File: config.mk
export PLATFORM = asap7
export DESIGN_NAME = rv_scoreboard_hazard_flat
export DESIGN_NICKNAME = d
export VERILOG_FILES = /design/src/rtl/rv_scoreboard_hazard_if.sv /design/src/rtl/rv_scoreboard_hazard.sv /design/src/flat_wrapper.sv
export SDC_FILE = /design/constraint.sdc
export NUM_CORES = 1
export LEC_CHECK = 0
export BUFFER_PORTS_ARGS = -buffer_cell BUFx2_ASAP7_75t_R
export CORE_MARGIN = 2
export CORE_UTILIZATION = 60
export CORNER = TC
export CTS_CLUSTER_DIAMETER = 15
export DETAILED_ROUTE_END_ITERATION = 10
export PLACE_DENSITY = 0.82
export SLEW_MARGIN = 10
export SYNTH_ARGS = -nofsm -noshare
export SYNTH_HDL_FRONTEND = slang
export SYNTH_SLANG_ARGS = --single-unit
File: constraint.sdc
# times in ps, capacitances in fF
create_clock -name i_clk -period 470 [get_ports i_clk]
set_input_delay 23.5 -clock i_clk [delete_from_list [all_inputs] [get_ports i_clk]]
set_output_delay 23.5 -clock i_clk [all_outputs]
set_load 1 [all_outputs]
File: src/rtl/rv_scoreboard_hazard_if.sv
// rtl/rv_scoreboard_hazard_if.sv - D-stage issue/interlock bundle for rv_scoreboard_hazard
//
// Purpose: groups the decode-stage instruction fields and the stall/flush
// results exchanged between the pipeline control and the hazard unit.
// Ports (i_ = into the hazard unit, o_ = out of it):
//   i_valid_d, i_rs1_d, i_rs2_d, i_use_rs1_d, i_use_rs2_d,
//   i_rd_d, i_regwrite_d, i_kind_d, i_br_taken_e
//   o_stall_f, o_stall_d, o_flush_d, o_flush_e, o_busy_regs, o_stall_cnt
// Modports: master drives the instruction fields, slave is the hazard unit.
interface rv_scoreboard_hazard_if #(
  parameter int NREG = 32
);
  localparam int AW = $clog2(NREG);

  logic            i_valid_d;
  logic [AW-1:0]   i_rs1_d;
  logic [AW-1:0]   i_rs2_d;
  logic            i_use_rs1_d;
  logic            i_use_rs2_d;
  logic [AW-1:0]   i_rd_d;
  logic            i_regwrite_d;
  logic [1:0]      i_kind_d;
  logic            i_br_taken_e;
  logic            o_stall_f;
  logic            o_stall_d;
  logic            o_flush_d;
  logic            o_flush_e;
  logic [NREG-1:0] o_busy_regs;
  logic [31:0]     o_stall_cnt;

  modport master (
    output i_valid_d, i_rs1_d, i_rs2_d, i_use_rs1_d, i_use_rs2_d,
           i_rd_d, i_regwrite_d, i_kind_d, i_br_taken_e,
    input  o_stall_f, o_stall_d, o_flush_d, o_flush_e, o_busy_regs, o_stall_cnt
  );

  modport slave (
    input  i_valid_d, i_rs1_d, i_rs2_d, i_use_rs1_d, i_use_rs2_d,
           i_rd_d, i_regwrite_d, i_kind_d, i_br_taken_e,
    output o_stall_f, o_stall_d, o_flush_d, o_flush_e, o_busy_regs, o_stall_cnt
  );
endinterface

File: src/rtl/rv_scoreboard_hazard.sv
// rtl/rv_scoreboard_hazard.sv - countdown-scoreboard hazard/interlock unit
//
// Purpose: per-register countdown scoreboard that interlocks RAW and WAW
// hazards for ALU, load and multi-cycle MUL results, blocks back-to-back MULs
// on a non-pipelined multiplier, squashes on taken branches and counts stall
// cycles.
// Ports:
//   i_clk    rising-edge clock
//   i_rst_n  asynchronous active-low reset
//   hz       rv_scoreboard_hazard_if.slave (D-stage fields in, stall/flush out)
module rv_scoreboard_hazard #(
  parameter int NREG     = 32,
  parameter int ALU_LAT  = 1,
  parameter int LOAD_LAT = 2,
  parameter int MUL_LAT  = 4,
  parameter int FWD_EN   = 1,
  parameter int MUL_PIPE = 0
) (
  input  logic                 i_clk,
  input  logic                 i_rst_n,
  rv_scoreboard_hazard_if.slave hz
);
  localparam int AW     = $clog2(NREG);
  // Without forwarding a result is only readable once it reaches the regfile.
  localparam int EXTRA  = (FWD_EN != 0) ? 0 : 3;
  localparam int D_ALU  = ALU_LAT + EXTRA;
  localparam int D_LOAD = LOAD_LAT + EXTRA;
  localparam int D_MUL  = MUL_LAT + EXTRA;
  localparam int D_MAX  = (D_ALU > D_LOAD) ? ((D_ALU > D_MUL) ? D_ALU : D_MUL)
                                           : ((D_LOAD > D_MUL) ? D_LOAD : D_MUL);
  localparam int CW     = (D_MAX < 1) ? 1 : $clog2(D_MAX + 1);

  localparam logic [1:0] KIND_LOAD = 2'd1;
  localparam logic [1:0] KIND_MUL  = 2'd2;

  logic [CW-1:0]   r_cnt [NREG];
  logic [CW-1:0]   r_mul_busy;
  logic [31:0]     r_stall_cnt;

  logic [NREG-1:0] w_busy;
  logic [CW-1:0]   w_dk_m1;
  logic            w_is_mul;
  logic            w_raw;
  logic            w_waw;
  logic            w_struct;
  logic            w_haz;
  logic            w_stall;
  logic            w_iss;

  always_comb begin
    w_busy = '0;
    for (int r = 1; r < NREG; r++) begin
      w_busy[r] = (r_cnt[r] != '0);
    end
  end

  // Counter value loaded at issue: the dependent may issue once it reaches 0.
  always_comb begin
    w_dk_m1 = CW'(D_ALU - 1);
    case (hz.i_kind_d)
      KIND_LOAD: w_dk_m1 = CW'(D_LOAD - 1);
      KIND_MUL:  w_dk_m1 = CW'(D_MUL - 1);
      default:   w_dk_m1 = CW'(D_ALU - 1);
    endcase
  end

  assign w_is_mul = (hz.i_kind_d == KIND_MUL);

  assign w_raw = (hz.i_use_rs1_d && (hz.i_rs1_d != '0) && w_busy[hz.i_rs1_d]) ||
                 (hz.i_use_rs2_d && (hz.i_rs2_d != '0) && w_busy[hz.i_rs2_d]);

  // A younger write must not land before an older, slower one to the same rd.
  assign w_waw = hz.i_regwrite_d && (hz.i_rd_d != '0) &&
                 (r_cnt[hz.i_rd_d] > w_dk_m1);

  assign w_struct = (MUL_PIPE == 0) && w_is_mul && (r_mul_busy != '0);

  assign w_haz   = hz.i_valid_d && (w_raw || w_waw || w_struct);
  // A taken branch squashes the D instruction, so stalling it is pointless.
  assign w_stall = w_haz && !hz.i_br_taken_e;
  assign w_iss   = hz.i_valid_d && !w_stall && !hz.i_br_taken_e;

  assign hz.o_stall_f   = w_stall;
  assign hz.o_stall_d   = w_stall;
  assign hz.o_flush_d   = hz.i_br_taken_e;
  assign hz.o_flush_e   = w_haz || hz.i_br_taken_e;
  assign hz.o_busy_regs = w_busy;
  assign hz.o_stall_cnt = r_stall_cnt;

  always_ff @(posedge i_clk or negedge i_rst_n) begin
    if (!i_rst_n) begin
      for (int r = 0; r < NREG; r++) begin
        r_cnt[r] <= '0;
      end
    end else begin
      r_cnt[0] <= '0;
      for (int r = 1; r < NREG; r++) begin
        if (w_iss && hz.i_regwrite_d && (hz.i_rd_d == AW'(r))) begin
          r_cnt[r] <= w_dk_m1;
        end else if (r_cnt[r] != '0) begin
          r_cnt[r] <= r_cnt[r] - 1'b1;
        end
      end
    end
  end

  always_ff @(posedge i_clk or negedge i_rst_n) begin
    if (!i_rst_n) begin
      r_mul_busy <= '0;
    end else if (w_iss && w_is_mul && (MUL_PIPE == 0)) begin
      r_mul_busy <= CW'(MUL_LAT - 1);
    end else if (r_mul_busy != '0) begin
      r_mul_busy <= r_mul_busy - 1'b1;
    end
  end

  always_ff @(posedge i_clk or negedge i_rst_n) begin
    if (!i_rst_n) begin
      r_stall_cnt <= '0;
    end else if (w_stall && (r_stall_cnt != 32'hFFFF_FFFF)) begin
      r_stall_cnt <= r_stall_cnt + 32'd1;
    end
  end
endmodule

File: src/flat_wrapper.sv
// flat-port wrapper written by rule: the top's interface ports become plain ports
module rv_scoreboard_hazard_flat 
#(
  parameter int NREG     = 32,
  parameter int ALU_LAT  = 1,
  parameter int LOAD_LAT = 2,
  parameter int MUL_LAT  = 4,
  parameter int FWD_EN   = 1,
  parameter int MUL_PIPE = 0
)
  (i_clk, i_rst_n, hz_i_valid_d, hz_i_rs1_d, hz_i_rs2_d, hz_i_use_rs1_d, hz_i_use_rs2_d, hz_i_rd_d, hz_i_regwrite_d, hz_i_kind_d, hz_i_br_taken_e, hz_o_stall_f, hz_o_stall_d, hz_o_flush_d, hz_o_flush_e, hz_o_busy_regs, hz_o_stall_cnt);
  rv_scoreboard_hazard_if #(.NREG(NREG)) hz_i ();
  input  logic i_clk;
  input  logic i_rst_n;
  input wire logic [$bits(hz_i.i_valid_d)-1:0] hz_i_valid_d;
  input wire logic [$bits(hz_i.i_rs1_d)-1:0] hz_i_rs1_d;
  input wire logic [$bits(hz_i.i_rs2_d)-1:0] hz_i_rs2_d;
  input wire logic [$bits(hz_i.i_use_rs1_d)-1:0] hz_i_use_rs1_d;
  input wire logic [$bits(hz_i.i_use_rs2_d)-1:0] hz_i_use_rs2_d;
  input wire logic [$bits(hz_i.i_rd_d)-1:0] hz_i_rd_d;
  input wire logic [$bits(hz_i.i_regwrite_d)-1:0] hz_i_regwrite_d;
  input wire logic [$bits(hz_i.i_kind_d)-1:0] hz_i_kind_d;
  input wire logic [$bits(hz_i.i_br_taken_e)-1:0] hz_i_br_taken_e;
  output wire logic [$bits(hz_i.o_stall_f)-1:0] hz_o_stall_f;
  output wire logic [$bits(hz_i.o_stall_d)-1:0] hz_o_stall_d;
  output wire logic [$bits(hz_i.o_flush_d)-1:0] hz_o_flush_d;
  output wire logic [$bits(hz_i.o_flush_e)-1:0] hz_o_flush_e;
  output wire logic [$bits(hz_i.o_busy_regs)-1:0] hz_o_busy_regs;
  output wire logic [$bits(hz_i.o_stall_cnt)-1:0] hz_o_stall_cnt;
  assign hz_i.i_valid_d = hz_i_valid_d;
  assign hz_i.i_rs1_d = hz_i_rs1_d;
  assign hz_i.i_rs2_d = hz_i_rs2_d;
  assign hz_i.i_use_rs1_d = hz_i_use_rs1_d;
  assign hz_i.i_use_rs2_d = hz_i_use_rs2_d;
  assign hz_i.i_rd_d = hz_i_rd_d;
  assign hz_i.i_regwrite_d = hz_i_regwrite_d;
  assign hz_i.i_kind_d = hz_i_kind_d;
  assign hz_i.i_br_taken_e = hz_i_br_taken_e;
  assign hz_o_stall_f = hz_i.o_stall_f;
  assign hz_o_stall_d = hz_i.o_stall_d;
  assign hz_o_flush_d = hz_i.o_flush_d;
  assign hz_o_flush_e = hz_i.o_flush_e;
  assign hz_o_busy_regs = hz_i.o_busy_regs;
  assign hz_o_stall_cnt = hz_i.o_stall_cnt;
  rv_scoreboard_hazard #(.NREG(NREG), .ALU_LAT(ALU_LAT), .LOAD_LAT(LOAD_LAT), .MUL_LAT(MUL_LAT), .FWD_EN(FWD_EN), .MUL_PIPE(MUL_PIPE)) u_core (.i_clk(i_clk), .i_rst_n(i_rst_n), .hz(hz_i));
endmodule
==> results of run 1 <==
[stage by stage]
step | util (%) | instances | total power [mW]
after floorplan | - | 1107 | 0.614
after global placement | 68.4 | 1279 | 0.711
after detailed placement | 68.4 | 1279 | 0.715
after CTS | 71.3 | 1316 | 1.05
after global routing | 71.3 | 1316 | 1.09
final | 71.3 | 1316 | 1.05
[layer usage]
layer / global-route usage [%] / vias up / wire length, µm
M5: 2.36 / 0 / 86
M7: 0 / - / 0
M2: 24.9 / 5738 / 1010
M4: 3.09 / 100 / 458
M3: 21.7 / 995 / 1550
M1: - / 3733 / -
M6: 0 / 0 / 0
[cell type report]
type | instances | area (µm²) | area share, %
Multi-Input combinational cell | 643 | 68.8 | 46.3
Sequential cell | 128 | 48.5 | 32.6
Timing Repair Buffer | 135 | 10.9 | 7.30
Inverter | 143 | 6.30 | 4.23
Tie cell | 129 | 5.64 | 3.79
Clock buffer | 20 | 3.95 | 2.66
Tap cell | 106 | 3.09 | 2.08
Clock inverter | 12 | 1.60 | 1.08
[logic make-up after synthesis]
group	count (synthesis)	share of synthesized area [%]
other cells	2	0.0677
buf+inv	207	9.10
simple gates	354	26.0
xor+xnor	30	3.78
flops	128	37.6
compound gates	259	23.5
[power by group through the flow]
stage	Combinational [mW]	Sequential [mW]	Clock, mW
floorplan	0.267	0.346	0
global placement	0.355	0.355	0
CTS	0.361	0.351	0.343
detailed placement	0.358	0.357	0
global route	0.378	0.356	0.354
finish	0.359	0.352	0.341
[what timing repair did]
action / in CTS / in global routing
hold endpoints to repair: 57 / 0
setup buffers: 1 / 0
setup endpoints to repair: 2 / 0
hold buffers: 4 / 0
[state kept, by name, indices dropped and copies added (netlist names)]
| signal | cells |
|---|---|
| u_core.r_cnt | 93 |
| u_core.r_mul_busy | 3 |
| u_core.hz.o_stall_cnt | 32 |
[synth_stat cells (3+ instances only)]
master / count / area [µm²]
INVx1: 142 / 6.21
XNOR2x2: 25 / 4.01
NAND3x1: 17 / 2.73
OA211x2: 71 / 8.28
AO31x2: 3 / 0.700
OAI21x1: 11 / 1.28
NAND2x1: 69 / 6.04
OA21x2: 49 / 5.00
AOI21x1: 17 / 1.98
OR3x1: 41 / 3.59
DFFASRHQNx1: 128 / 48.5
AOI211x1: 11 / 1.92
BUFx3: 11 / 0.962
AO221x1: 8 / 1.17
NOR2x1: 57 / 4.99
BUFx2: 44 / 3.21
OA33x2: 18 / 2.62
BUFx6f: 8 / 1.17
OR5x1: 4 / 0.467
AND3x1: 75 / 6.56
OR4x1: 9 / 0.919
AO21x1: 51 / 4.46
AO21x2: 10 / 1.02
AND4x1: 39 / 3.98
AND2x2: 26 / 2.27
XNOR2x1: 5 / 0.875
AND5x1: 7 / 0.816
AOI221x1: 3 / 0.612
OR2x2: 7 / 0.612
[worst max-delay path: stages, from the launching register on]
cell	delay (ps)
DFFASRHQNx1	69
AND3x1	28
OA211x2	33
OA211x2	38
AO221x1	31
OA33x2	45
AND2x2	25
AND2x2	24
INVx1	10
AO21x1	18
BUFx2	18
[worst max path at each step]
stage,startpoint,end,slack [ps],cells after the start
after floorplan,u_core.hz.o_stall_cnt[1]$_DFFE_PN0P_,u_core.hz.o_stall_cnt[20]$_DFFE_PN0P_,44,10
after global placement,hz_i_rd_d[1],u_core.r_cnt[48]$_DFFE_PN0P_,36,12
after detailed placement,hz_i_rd_d[1],u_core.r_cnt[60]$_DFFE_PN0P_,35,12
after CTS,u_core.r_cnt[69]$_DFFE_PN0P_,hz_o_flush_e,21,10
after global routing,u_core.r_cnt[69]$_DFFE_PN0P_,hz_o_flush_e,5,10
final,u_core.r_cnt[69]$_DFFE_PN0P_,hz_o_flush_e,20,10
==> flow_summary.html, run 1 <==
<table>
<tr><th>Metric</th><th>Value</th></tr>
<tr><th colspan="2">Outcome</th></tr>
<tr><td>Result of the run</td><td>finished clean</td></tr>
<tr><th colspan="2">CTS</th></tr>
<tr><td>Clock tree from TritonCTS</td><td>built</td></tr>
<tr><td>Clk pin slew, worst setup/hold paths</td><td>17 ps</td></tr>
<tr><td>Clock latency of the later-clocked register in the worst-skew pair</td><td>86 ps</td></tr>
<tr><td>CTS Buf Count</td><td>17</td></tr>
<tr><td>Number of buffers on the longest clock path</td><td>2</td></tr>
<tr><td>CTS H-tree lvls</td><td>4</td></tr>
<tr><td>Clock sink count</td><td>128</td></tr>
<tr><td>Root cell of the clock tree</td><td>BUFx4</td></tr>
<tr><th colspan="2">Drt</th></tr>
<tr><td>Via density per instance</td><td>8.03</td></tr>
<tr><td>Final wirelength</td><td>3.10 mm</td></tr>
<tr><td>Mean routed wirelength per cell</td><td>2.36 µm</td></tr>
<tr><td>Total DRC errors in the routed layout</td><td>0</td></tr>
<tr><td>Violation count after the first detailed-route iteration</td><td>430</td></tr>
<tr><td>Routed via count</td><td>10566</td></tr>
<tr><td>Count of TritonRoute iterations in the first routing pass</td><td>4</td></tr>
<tr><td>Final ANT Viol Nets</td><td>0</td></tr>
<tr><th colspan="2">Timing</th></tr>
<tr><td>Fin Hold WS</td><td>0.480 ps</td></tr>
<tr><td>Final worst path period need</td><td>450 ps</td></tr>
<tr><td>Total of endpoints with negative setup slack in the final report</td><td>0</td></tr>
<tr><td>Number of failing hold endpoints at the final stage</td><td>0</td></tr>
<tr><td>Number of pins with negative max-slew slack in the final report</td><td>0</td></tr>
<tr><td>Peak clock frequency supported by timing</td><td>2.22 GHz</td></tr>
<tr><td>Final clock skew</td><td>5.98 ps</td></tr>
<tr><td>Setup repair after global routing missed its margin</td><td>false</td></tr>
<tr><td>Period utilisation layout</td><td>95.8%</td></tr>
<tr><td>Relative max-transition margin</td><td>19.9%</td></tr>
<tr><td>Worst Max-Slew Pin Slew</td><td>256 ps</td></tr>
<tr><td>Setup_tns</td><td>0 ps</td></tr>
<tr><td>Fin worst setup slack</td><td>19.9 ps</td></tr>
<tr><th colspan="2">Global routing</th></tr>
<tr><td>Total overflow reported by the global router</td><td>0</td></tr>
<tr><td>Vias in the first global route</td><td>8985</td></tr>
<tr><td>Wire length of the first global-routing pass</td><td>4.80 mm</td></tr>
<tr><td>Global Route Usage Sum</td><td>10.7%</td></tr>
<tr><td>Pin count of the biggest net entering global routing</td><td>58</td></tr>
<tr><th colspan="2">Power and ir drop</th></tr>
<tr><td>Clock network fraction of total power</td><td>32.4%</td></tr>
<tr><td>Share of total power in combinational logic</td><td>34.1%</td></tr>
<tr><td>Pwr per Cell Area</td><td>7070 mW/mm²</td></tr>
<tr><td>Reg power frac</td><td>33.5%</td></tr>
<tr><td>Fraction of power spent switching nets</td><td>37.2%</td></tr>
<tr><td>Leakage dissipation</td><td>116 nW</td></tr>
<tr><td>Internal</td><td>0.660 mW</td></tr>
<tr><td>Net switching power</td><td>0.391 mW</td></tr>
<tr><td>Peak supply drop</td><td>2830 µV</td></tr>
<tr><th colspan="2">Floorplan</th></tr>
<tr><td>Std-Cell Core Area</td><td>209 µm²</td></tr>
<tr><td>Die area</td><td>349 µm²</td></tr>
<tr><td>Effective utilization at floorplan</td><td>61.9%</td></tr>
<tr><td>Overall die height</td><td>18.7 µm</td></tr>
<tr><td>Number of top-level pins</td><td>92</td></tr>
<tr><td>Horizontal extent of the die</td><td>18.7 µm</td></tr>
<tr><td>Site Rows</td><td>53</td></tr>
<tr><th colspan="2">Setup path</th></tr>
<tr><td>Max Fanout on Critical Path</td><td>4</td></tr>
<tr><td>Capture point of the worst reg-to-reg path</td><td>u_core.r_cnt[54]$_DFFE_PN0P_</td></tr>
<tr><td>Required arrival time at the worst endpoint</td><td>447 ps</td></tr>
<tr><td>Critical path endpoint category</td><td>output port</td></tr>
<tr><td>Critical path arrival</td><td>427 ps</td></tr>
<tr><td>Critical path type</td><td>register to output port</td></tr>
<tr><td>Launch point of the worst reg-to-reg path</td><td>u_core.r_cnt[25]$_DFFE_PN0P_</td></tr>
<tr><td>Kind of launch point of the worst setup path</td><td>register</td></tr>
<tr><td>Minimum setup slack among reg-to-reg paths</td><td>23 ps</td></tr>
<tr><td>Reg2reg path depth</td><td>10</td></tr>
<tr><th colspan="2">Finish</th></tr>
<tr><td>Post-route cell area</td><td>149 µm²</td></tr>
<tr><td>Filler cells</td><td>1102</td></tr>
<tr><td>Diodes inserted</td><td>0</td></tr>
<tr><td>Fraction of final layout cells sized beyond drive strength 1</td><td>31.7%</td></tr>
<tr><td>Commonest non-fill, non-tap cell in the layout</td><td>INVx1</td></tr>
<tr><td>Leading cell types in the layout, fill and taps excluded</td><td>142 x INVx1, 128 x DFFASRHQNx1, 128 x TIEHIx1, 91 x BUFx2, 75 x AND3x1</td></tr>
<tr><td>Layout-stage area growth over the synthesis result</td><td>15.2%</td></tr>
<tr><td>Number of nets at the end of the flow</td><td>1221</td></tr>
<tr><th colspan="2">Synthesis</th></tr>
<tr><td>Ys Warns</td><td>1</td></tr>
<tr><td>Primary FF master, synth</td><td>DFFASRHQNx1</td></tr>
<tr><td>Share of the yosys chip area belonging to registers</td><td>37.6%</td></tr>
<tr><td>Average size of a mapped cell</td><td>0.132 µm²</td></tr>
<tr><td>Cells after synthesis</td><td>980</td></tr>
<tr><td>Post-synth ARST share</td><td>100%</td></tr>
<tr><td>Mapped Area</td><td>129 µm²</td></tr>
<tr><td>Number of storage elements in the synthesis netlist</td><td>128</td></tr>
<tr><td>Distinct cell type count of the synthesized netlist</td><td>40</td></tr>
<tr><th colspan="2">Placed design</th></tr>
<tr><td>Worst setup timing slack at the placement stage</td><td>35.2 ps</td></tr>
<tr><td>Area after DPL</td><td>143 µm²</td></tr>
<tr><td>Detailed Place HPWL</td><td>2.33 mm</td></tr>
<tr><td>Quantity of I/O buffers inserted on ports</td><td>90</td></tr>
<tr><td>Gpl congestion</td><td>0.612</td></tr>
<tr><th colspan="2">Job</th></tr>
<tr><td>Number of maximum-capacitance constraint violations</td><td>0</td></tr>
<tr><th colspan="2">Worst hold path</th></tr>
<tr><td>Min-Delay Path Class</td><td>input port to asynchronous set/reset pin</td></tr>
</table>
Power figures use the tool's default switching activity.
==> inputs of run 2 (changes only) <==
--- a/config.mk
+++ b/config.mk
@@ -5,13 +5,15 @@
 export SDC_FILE = /design/constraint.sdc
 export NUM_CORES = 1
 export LEC_CHECK = 0
+export ABC_AREA = 1
 export BUFFER_PORTS_ARGS = -buffer_cell BUFx2_ASAP7_75t_R
 export CORE_MARGIN = 2
 export CORE_UTILIZATION = 60
 export CORNER = TC
 export CTS_CLUSTER_DIAMETER = 15
 export DETAILED_ROUTE_END_ITERATION = 10
-export PLACE_DENSITY = 0.82
+export PLACE_DENSITY = 0.81
+export RECOVER_POWER = 100
 export SLEW_MARGIN = 10
 export SYNTH_ARGS = -nofsm -noshare
 export SYNTH_HDL_FRONTEND = slang
==> flow_summary.html, run 2 <==
<table>
<tr><th>Metric</th><th>Value</th></tr>
<tr><th colspan="2">Outcome</th></tr>
<tr><td>Result of the run</td><td>finished clean</td></tr>
<tr><th colspan="2">Synthesis</th></tr>
<tr><td>Number of storage elements in the synthesis netlist</td><td>128 (unchanged)</td></tr>
<tr><td>Distinct cell type count of the synthesized netlist</td><td>32 (-20%)</td></tr>
<tr><td>Ys Warns</td><td>1 (unchanged)</td></tr>
<tr><td>Cell taking the most area after synthesis</td><td>DFFASRHQNx1</td></tr>
<tr><td>Most instantiated cells after synthesis</td><td>282 x NOR2x1, 147 x INVx1, 128 x DFFASRHQNx1</td></tr>
<tr><td>Most numerous cell in the Yosys netlist</td><td>NOR2x1</td></tr>
<tr><td>Post-synth ARST share</td><td>100% (unchanged)</td></tr>
<tr><td>Share of the synthesized area in the top cell type</td><td>31.8% (-5.8 points)</td></tr>
<tr><td>Average size of a mapped cell</td><td>0.123 µm² (-6.6%)</td></tr>
<tr><td>Primary FF master, synth</td><td>DFFASRHQNx1</td></tr>
<tr><td>Cells after synthesis</td><td>1240 (+27%)</td></tr>
<tr><td>Mapped Area</td><td>153 µm² (+18%)</td></tr>
<tr><td>Share of the yosys chip area belonging to registers</td><td>31.8% (-5.8 points)</td></tr>
<tr><td>Leading cell types by total area after synthesis</td><td>DFFASRHQNx1 32%, NOR2x1 16%, AOI21x1 8.9%</td></tr>
<tr><th colspan="2">Power and ir drop</th></tr>
<tr><td>Reg power frac</td><td>27.4% (-6.1 points)</td></tr>
<tr><td>Share of total power in combinational logic</td><td>37.7% (+3.6 points)</td></tr>
<tr><td>Clock network fraction of total power</td><td>34.8% (+2.4 points)</td></tr>
<tr><td>Fraction of power spent switching nets</td><td>42.1% (+4.8 points)</td></tr>
<tr><td>Peak supply drop</td><td>2750 µV (-2.8%)</td></tr>
<tr><td>Leakage dissipation</td><td>137 nW (+18%)</td></tr>
<tr><td>Internal</td><td>0.583 mW (-12%)</td></tr>
<tr><td>Pwr per Cell Area</td><td>5750 mW/mm² (-19%)</td></tr>
<tr><td>Total power after layout</td><td>1.01 mW (-4.2%)</td></tr>
<tr><td>Net switching power</td><td>0.424 mW (+8.2%)</td></tr>
<tr><th colspan="2">Timing</th></tr>
<tr><td>Setup_tns</td><td>0 ps (unchanged)</td></tr>
<tr><td>Setup repair after global routing missed its margin</td><td>false</td></tr>
<tr><td>Total of endpoints with negative setup slack in the final report</td><td>0 (unchanged)</td></tr>
<tr><td>Final clock skew</td><td>6.99 ps (+1.02 ps)</td></tr>
<tr><td>Fin Hold WS</td><td>16.5 ps (+16.1 ps)</td></tr>
<tr><td>Relative max-transition margin</td><td>9.58% (-10 points)</td></tr>
<tr><td>Number of failing hold endpoints at the final stage</td><td>0 (unchanged)</td></tr>
<tr><td>Final worst path period need</td><td>455 ps (+4.70 ps)</td></tr>
<tr><td>Peak clock frequency supported by timing</td><td>2.20 GHz (-1.0%)</td></tr>
<tr><td>Number of pins with negative max-slew slack in the final report</td><td>0 (unchanged)</td></tr>
<tr><td>Period utilisation layout</td><td>96.8% (+1.0 points)</td></tr>
<tr><td>Worst Max-Slew Pin Slew</td><td>289 ps (+32.9 ps)</td></tr>
<tr><th colspan="2">Global routing</th></tr>
<tr><td>Total overflow reported by the global router</td><td>0 (unchanged)</td></tr>
<tr><td>Wire length of the first global-routing pass</td><td>5.48 mm (+14%)</td></tr>
<tr><td>Global Route Usage Sum</td><td>10.5% (-0.17 points)</td></tr>
<tr><td>Vias in the first global route</td><td>10404 (+16%)</td></tr>
<tr><td>Pin count of the biggest net entering global routing</td><td>57 (-1.7%)</td></tr>
<tr><th colspan="2">Finish</th></tr>
<tr><td>Post-route cell area</td><td>175 µm² (+18%)</td></tr>
<tr><td>Layout-stage area growth over the synthesis result</td><td>14.7%</td></tr>
<tr><td>Largest register by flop count</td><td>u_core.r_cnt</td></tr>
<tr><td>Diodes inserted</td><td>0 (unchanged)</td></tr>
<tr><td>Multi-input gate area</td><td>93.2 µm² (+35%)</td></tr>
<tr><td>Largest register FFs</td><td>93 (unchanged)</td></tr>
<tr><td>Fraction of final layout cells sized beyond drive strength 1</td><td>20.2% (-12 points)</td></tr>
<tr><td>Area used by sequential logic in the layout</td><td>48.5 µm² (unchanged)</td></tr>
<tr><td>Number of nets at the end of the flow</td><td>1509 (+24%)</td></tr>
<tr><td>Leading cell types in the layout, fill and taps excluded</td><td>282 x NOR2x1, 148 x INVx1, 128 x DFFASRHQNx1, 128 x TIEHIx1, 125 x NAND2x1</td></tr>
<tr><td>Filler cells</td><td>1335 (+21%)</td></tr>
<tr><td>Commonest non-fill, non-tap cell in the layout</td><td>NOR2x1</td></tr>
<tr><td>Utilization after layout</td><td>70.5% (-0.85 points)</td></tr>
<tr><th colspan="2">Drt</th></tr>
<tr><td>Mean routed wirelength per cell</td><td>2.18 µm (-7.7%)</td></tr>
<tr><td>Routed via count</td><td>11506 (+8.9%)</td></tr>
<tr><td>Via density per instance</td><td>7.13 (-11%)</td></tr>
<tr><td>Final ANT Viol Nets</td><td>0 (unchanged)</td></tr>
<tr><td>Count of TritonRoute iterations in the first routing pass</td><td>4 (unchanged)</td></tr>
<tr><td>Violation count after the first detailed-route iteration</td><td>265 (-38%)</td></tr>
<tr><td>Final wirelength</td><td>3.51 mm (+13%)</td></tr>
<tr><td>Total DRC errors in the routed layout</td><td>0 (unchanged)</td></tr>
<tr><th colspan="2">Floorplan</th></tr>
<tr><td>Overall die height</td><td>20.0 µm (+6.9%)</td></tr>
<tr><td>Die area</td><td>398 µm² (+14%)</td></tr>
<tr><td>Number of top-level pins</td><td>92 (unchanged)</td></tr>
<tr><td>Effective utilization at floorplan</td><td>61.4% (-0.49 points)</td></tr>
<tr><td>Std-Cell Core Area</td><td>249 µm² (+19%)</td></tr>
<tr><td>Site Rows</td><td>58 (+9.4%)</td></tr>
<tr><td>Horizontal extent of the die</td><td>20.0 µm (+6.9%)</td></tr>
<tr><th colspan="2">Setup path</th></tr>
<tr><td>Kind of launch point of the worst setup path</td><td>register</td></tr>
<tr><td>Critical path arrival</td><td>431 ps (+5 ps)</td></tr>
<tr><td>Reg2reg path depth</td><td>16 (+6)</td></tr>
<tr><td>Capture point of the worst reg-to-reg path</td><td>u_core.r_cnt[84]$_DFFE_PN0P_</td></tr>
<tr><td>Minimum setup slack among reg-to-reg paths</td><td>20 ps (-3 ps)</td></tr>
<tr><td>Launch point of the worst reg-to-reg path</td><td>u_core.r_cnt[87]$_DFFE_PN0P_</td></tr>
<tr><td>Critical path type</td><td>register to output port</td></tr>
<tr><td>Max Fanout on Critical Path</td><td>4 (unchanged)</td></tr>
<tr><td>Required arrival time at the worst endpoint</td><td>447 ps (about the same)</td></tr>
<tr><td>Critical path endpoint category</td><td>output port</td></tr>
<tr><th colspan="2">Job</th></tr>
<tr><td>Number of maximum-capacitance constraint violations</td><td>0 (unchanged)</td></tr>
<tr><th colspan="2">Placed design</th></tr>
<tr><td>Gpl congestion</td><td>0.631 (+3.0%)</td></tr>
<tr><td>Detailed Place HPWL</td><td>2.69 mm (+16%)</td></tr>
<tr><td>Area after DPL</td><td>168 µm² (+18%)</td></tr>
<tr><td>Quantity of I/O buffers inserted on ports</td><td>90 (unchanged)</td></tr>
<tr><th colspan="2">Worst hold path</th></tr>
<tr><td>Sink of the worst hold path</td><td>u_core.r_mul_busy[0]$_DFFE_PN0P_</td></tr>
<tr><td>Number of instances on the worst hold path</td><td>5</td></tr>
<tr><td>Start point of the worst min-delay path</td><td>hz_i_valid_d</td></tr>
<tr><td>Min-Delay Path Class</td><td>input port to register</td></tr>
<tr><th colspan="2">CTS</th></tr>
<tr><td>Clock tree from TritonCTS</td><td>built</td></tr>
<tr><td>CTS Buf Count</td><td>17 (unchanged)</td></tr>
<tr><td>CTS H-tree lvls</td><td>4 (unchanged)</td></tr>
<tr><td>Clock latency of the later-clocked register in the worst-skew pair</td><td>87 ps (+2 ps)</td></tr>
<tr><td>Clk pin slew, worst setup/hold paths</td><td>18 ps (about the same)</td></tr>
<tr><td>Number of buffers on the longest clock path</td><td>2 (unchanged)</td></tr>
<tr><td>Root cell of the clock tree</td><td>BUFx4</td></tr>
<tr><td>Clock sink count</td><td>128 (unchanged)</td></tr>
</table>
==> run 2: cell types whose count changed after synthesis, moves of 25 or more <==
cell	change
NAND2x1	+58
AND4x1	-35
NOR2x1	+225
OAI21x1	+78
OR3x1	-39
NAND3x1	+25
AND2x2	+45
XOR2x2	+28
AOI21x1	+100
OA211x2	-71
OA21x2	-44
==> run 2: power groups by stage <==
stage          Sequential [mW]  Combinational [mW]  Clock [mW]
4_1_cts                  0.277               0.380       0.351
5_1_grt                  0.279               0.400       0.364
2_1_floorplan            0.279               0.294           0
6_report                 0.276               0.380       0.351
3_5_place_dp             0.281               0.377           0
3_3_place_gp             0.281               0.374           0
==> run 2: metrics by stage <==
step / std cells / setup WS (ps)
detailed placement: 1566 / 15.0
global route: 1614 / 0.613
global placement: 1566 / 20.5
floorplan: 1367 / 40.4
CTS: 1606 / 7.27
finish: 1614 / 15.2
==> run 2: area by class of cell <==
cell class	count	share of cell area (%)
multi-input combinational	908	53.2
sequential	128	27.7
timing repair buffer	150	6.76
inverter	151	3.81
tie	129	3.22
clock buffer	21	2.36
tap	116	1.93
clock inverter	11	1.01
==> run 2: kinds of logic after synthesis <==
family                 after synthesis  share of synthesized area (%)
buffers and inverters              202                           7.19
AO/OA/AOI/OAI                      280                           20.9
other                                2                         0.0573
AND/OR/NAND/NOR                    597                           36.8
XOR/XNOR                            31                           3.27
flip-flops                         128                           31.8
==> run 2: worst max path at each step <==
stage / slack (ps) / startpoint / end / depth (start not counted)
global placement: 20 / hz_i_rd_d[0] / u_core.r_cnt[75]$_DFFE_PN0P_ / 18
floorplan: 40 / u_core.hz.o_stall_cnt[0]$_DFFE_PN0P_ / u_core.hz.o_stall_cnt[9]$_DFFE_PN0P_ / 14
CTS: 7 / u_core.r_cnt[39]$_DFFE_PN0P_ / hz_o_stall_d / 14
global route: 0.6 / u_core.r_cnt[33]$_DFFE_PN0P_ / hz_o_stall_d / 13
finish: 15 / u_core.r_cnt[87]$_DFFE_PN0P_ / hz_o_stall_d / 14
detailed placement: 15 / hz_i_rd_d[0] / u_core.hz.o_stall_cnt[1]$_DFFE_PN0P_ / 17
==> run 2: metal layers <==
layer | wire length (µm) | global-route usage (%) | vias up
M7 | 3 | 0.0980 | -
M6 | 1 | 0.0150 | 2
M5 | 86 | 2.17 | 5
M4 | 529 | 3.30 | 105
M3 | 1750 | 21.3 | 842
M2 | 1150 | 24.3 | 6245
M1 | - | - | 4307
==> run 2: critical path: stages, from the launching register on <==
cell and delay (ps):
DFFASRHQNx1 76, NAND2x2 30, NOR2x1 22, INVx1 23
NAND2x1 13, AOI21x1 14, OAI21x1 13, OAI21x1 15
NAND2x1 12, NOR2x1 17, NOR2x1 17, NAND2x1 28
NAND2x2 18, NOR2x2 18, BUFx2 24
==> run 2: repair_timing <==
action                                 4_1_cts  5_1_grt
endpoints found under the hold margin       76        6
resized for setup                            0        2
setup buffers                                0        7
setup endpoints to repair                    0       21
hold buffers                                 8        1
==> inputs of run 3 (changes only) <==
==> constraint.sdc (replaced) <==
# times in ps, capacitances in fF
create_clock -name i_clk -period 580 [get_ports i_clk]
set_input_delay 29 -clock i_clk [delete_from_list [all_inputs] [get_ports i_clk]]
set_output_delay 29 -clock i_clk [all_outputs]
set_load 1 [all_outputs]
==> flow_summary.html, run 3 (synthesis results as in run 2) <==
<table>
<tr><th>Metric</th><th>Value</th></tr>
<tr><th colspan="2">Drt</th></tr>
<tr><td>Final ANT Viol Nets</td><td>0 (unchanged)</td></tr>
<tr><td>Via density per instance</td><td>7.35 (+3.1%)</td></tr>
<tr><td>Final wirelength</td><td>3.55 mm (+1.2%)</td></tr>
<tr><td>Routed via count</td><td>11615 (+0.95%)</td></tr>
<tr><td>Mean routed wirelength per cell</td><td>2.25 µm (+3.3%)</td></tr>
<tr><td>Total DRC errors in the routed layout</td><td>0 (unchanged)</td></tr>
<tr><td>Violation count after the first detailed-route iteration</td><td>248 (-6.4%)</td></tr>
<tr><td>Count of TritonRoute iterations in the first routing pass</td><td>4 (unchanged)</td></tr>
<tr><th colspan="2">Floorplan</th></tr>
<tr><td>Die area</td><td>398 µm² (unchanged)</td></tr>
<tr><td>Std-Cell Core Area</td><td>249 µm² (unchanged)</td></tr>
<tr><td>Overall die height</td><td>20.0 µm (unchanged)</td></tr>
<tr><td>Effective utilization at floorplan</td><td>61.4% (unchanged)</td></tr>
<tr><td>Horizontal extent of the die</td><td>20.0 µm (unchanged)</td></tr>
<tr><td>Site Rows</td><td>58 (unchanged)</td></tr>
<tr><td>Number of top-level pins</td><td>92 (unchanged)</td></tr>
<tr><th colspan="2">Setup path</th></tr>
<tr><td>Required arrival time at the worst endpoint</td><td>644 ps (+197 ps)</td></tr>
<tr><td>Kind of cell with the highest combined delay on the critical path</td><td>simple AND/OR/NAND/NOR gates</td></tr>
<tr><td>Critical path type</td><td>register to register</td></tr>
<tr><td>Cells traversed along the worst timing path</td><td>NOR2x1, AND3x1, AND3x1, AND2x2, NAND2x1, INVx1, AND4x1, AND2x2, NAND3x1, NAND2x1, BUFx6f, NAND2x1, OAI21x1</td></tr>
<tr><td>Launch point of the worst reg-to-reg path</td><td>u_core.hz.o_stall_cnt[0]$_DFFE_PN0P_</td></tr>
<tr><td>Critical path endpoint category</td><td>register</td></tr>
<tr><td>Crit-path max cell delay</td><td>79 ps (+3 ps)</td></tr>
<tr><td>Max Fanout on Critical Path</td><td>18 (+14)</td></tr>
<tr><td>Most common cell on crit path</td><td>NAND2x1</td></tr>
<tr><td>Critical path arrival</td><td>592 ps (+161 ps)</td></tr>
<tr><td>WP buf/inv</td><td>2 (unchanged)</td></tr>
<tr><td>Kind of launch point of the worst setup path</td><td>register</td></tr>
<tr><td>Highest-delay cell along the critical path</td><td>DFFASRHQNx1</td></tr>
<tr><td>Launching element of the worst setup path</td><td>u_core.hz.o_stall_cnt[0]$_DFFE_PN0P_</td></tr>
<tr><th colspan="2">Power and ir drop</th></tr>
<tr><td>Leakage dissipation</td><td>131 nW (-4.1%)</td></tr>
<tr><td>Peak supply drop</td><td>2820 µV (+2.6%)</td></tr>
<tr><td>Pwr per Cell Area</td><td>4660 mW/mm² (-19%)</td></tr>
<tr><th colspan="2">Timing</th></tr>
<tr><td>Total of endpoints with negative setup slack in the final report</td><td>0 (unchanged)</td></tr>
<tr><td>Final clock skew</td><td>6.61 ps (-0.384 ps)</td></tr>
<tr><td>Setup repair after global routing missed its margin</td><td>false</td></tr>
<tr><td>Final worst path period need</td><td>528 ps</td></tr>
<tr><td>Number of failing hold endpoints at the final stage</td><td>0 (unchanged)</td></tr>
<tr><td>Period utilisation layout</td><td>91.1%</td></tr>
<tr><td>Number of pins with negative max-slew slack in the final report</td><td>51 (+51)</td></tr>
<tr><td>Fin Hold WS</td><td>9.37 ps (-7.17 ps)</td></tr>
<tr><td>Peak clock frequency supported by timing</td><td>1.89 GHz</td></tr>
<tr><td>Worst Max-Slew Pin Slew</td><td>344 ps (+55.1 ps)</td></tr>
<tr><td>Setup_tns</td><td>0 ps (unchanged)</td></tr>
<tr><td>Relative max-transition margin</td><td>-7.63% (-17 points)</td></tr>
<tr><th colspan="2">CTS</th></tr>
<tr><td>Number of buffers on the longest clock path</td><td>2 (unchanged)</td></tr>
<tr><td>Clock tree from TritonCTS</td><td>built</td></tr>
<tr><td>Clock sink count</td><td>128 (unchanged)</td></tr>
<tr><td>Post-CTS setup buffers</td><td>0 (unchanged)</td></tr>
<tr><td>CTS Buf Count</td><td>17 (unchanged)</td></tr>
<tr><td>Clk pin slew, worst setup/hold paths</td><td>18 ps (about the same)</td></tr>
<tr><td>CTS H-tree lvls</td><td>4 (unchanged)</td></tr>
<tr><td>Root cell of the clock tree</td><td>BUFx4</td></tr>
<tr><td>Clock latency of the later-clocked register in the worst-skew pair</td><td>86 ps (about the same)</td></tr>
<tr><th colspan="2">Placed design</th></tr>
<tr><td>Detailed Place HPWL</td><td>2.64 mm (-2.0%)</td></tr>
<tr><td>Area after DPL</td><td>166 µm² (-1.3%)</td></tr>
<tr><td>Quantity of I/O buffers inserted on ports</td><td>90 (unchanged)</td></tr>
<tr><td>Gpl congestion</td><td>0.622 (-1.4%)</td></tr>
<tr><th colspan="2">Global routing</th></tr>
<tr><td>Vias in the first global route</td><td>10221 (-1.8%)</td></tr>
<tr><td>Total overflow reported by the global router</td><td>0 (unchanged)</td></tr>
<tr><td>Global Route Usage Sum</td><td>10.6% (+0.073 points)</td></tr>
<tr><td>Wire length of the first global-routing pass</td><td>5.49 mm (+0.13%)</td></tr>
<tr><td>Pin count of the biggest net entering global routing</td><td>70 (+23%)</td></tr>
<tr><th colspan="2">Finish</th></tr>
<tr><td>Fraction of final layout cells sized beyond drive strength 1</td><td>18.1% (-2.1 points)</td></tr>
<tr><td>Largest register FFs</td><td>93 (unchanged)</td></tr>
<tr><td>Number of nets at the end of the flow</td><td>1476 (-2.2%)</td></tr>
<tr><td>Layout-stage area growth over the synthesis result</td><td>12.4%</td></tr>
<tr><td>Diodes inserted</td><td>0 (unchanged)</td></tr>
<tr><td>Commonest non-fill, non-tap cell in the layout</td><td>NOR2x1</td></tr>
<tr><td>Largest register by flop count</td><td>u_core.r_cnt</td></tr>
<tr><td>Post-route cell area</td><td>172 µm² (-2.0%)</td></tr>
<tr><td>Leading cell types in the layout, fill and taps excluded</td><td>283 x NOR2x1, 148 x INVx1, 128 x NAND2x1, 128 x DFFASRHQNx1, 128 x TIEHIx1</td></tr>
<tr><td>Utilization after layout</td><td>69.1% (-1.4 points)</td></tr>
<tr><th colspan="2">Outcome</th></tr>
<tr><td>Violated checks</td><td>slew limit</td></tr>
<tr><td>Result of the run</td><td>finished with violations</td></tr>
<tr><th colspan="2">Job</th></tr>
<tr><td>Number of maximum-capacitance constraint violations</td><td>0 (unchanged)</td></tr>
<tr><th colspan="2">Worst hold path</th></tr>
<tr><td>Min-Delay Path Class</td><td>input port to register</td></tr>
<tr><td>Start point of the worst min-delay path</td><td>hz_i_br_taken_e</td></tr>
</table>
-- run 3: changes by cell type in the layout (fill, tap and decap cells not counted), sizes merged --
cell and delta:
BUF -34, INV +2, CKINVDC -1
-- run 3: layout make-up --
class / instances / area [µm²]
flip-flops and latches: 128 / 48.5
well taps: 116 / 3.38
clock inverters: 12 / 1.63
tie cells: 129 / 5.64
fillers: 1429 / 76.9
repair buffers: 117 / 9.03
inverters: 151 / 6.68
clock buffers: 20 / 3.82
multi-input cells: 908 / 93.0
-- run 3: worst paths after layout --
kind                                                          to  slack (ps)  cells past startpoint
max                         u_core.hz.o_stall_cnt[5]$_DFFE_PN0P_          52                     13
min reg2reg                     u_core.r_mul_busy[2]$_DFFE_PN0P_          58                      1
max reg2reg                 u_core.hz.o_stall_cnt[5]$_DFFE_PN0P_          52                     13
max in group asynchronous           u_core.r_cnt[38]$_DFFE_PN0P_         349                      5
min                        u_core.hz.o_stall_cnt[21]$_DFFE_PN0P_           9                      5
min in group asynchronous           u_core.r_cnt[67]$_DFFE_PN0P_          17                      4
-- run 3: layer usage --
| metal | track usage [%] | vias to the layer above | share of wire (%) | routed length [µm] |
|---|---|---|---|---|
| M4 | 2.81 | 101 | 14 | 505 |
| M5 | 2.06 | 2 | 2.4 | 86 |
| M7 | 0.0420 | - | 0 | 0 |
| M6 | 0.0150 | 0 | 0 | 0 |
| M3 | 22.0 | 903 | 51 | 1800 |
| M2 | 24.5 | 6367 | 33 | 1160 |
| M1 | - | 4242 | - | - |
-- run 3: worst register-to-register path: cells and delay by family, from the launching register on --
| family | cells | stage delay, ps |
|---|---|---|
| AO/OA/AOI/OAI | 1 | 10 |
| buffers and inverters | 2 | 71 |
| flip-flops | 1 | 79 |
| AND/OR/NAND/NOR | 10 | 347 |
-- run 3: where the power goes --
part / leakage, nW / total [mW] / switching (mW) / internal (mW)
sequential: 18.4 / 0.227 / 0.0335 / 0.193
clock: 7.16 / 0.275 / 0.128 / 0.147
combinational: 106 / 0.298 / 0.182 / 0.116
-- run 3: stage by stage --
stage / instances / power, mW / setup slack [ps]
finish: 1581 / 0.799 / 51.6
global route: 1581 / 0.826 / 33.0
CTS: 1580 / 0.801 / 85.4
detailed placement: 1543 / 0.528 / 70.1
global placement: 1543 / 0.525 / 79.7
floorplan: 1367 / 0.465 / 150
-- run 3: what timing repair did --
action	CTS	global route
resized for setup	0	0
endpoints found under the setup margin	0	0
hold buffers	5	1
endpoints found under the hold margin	61	2
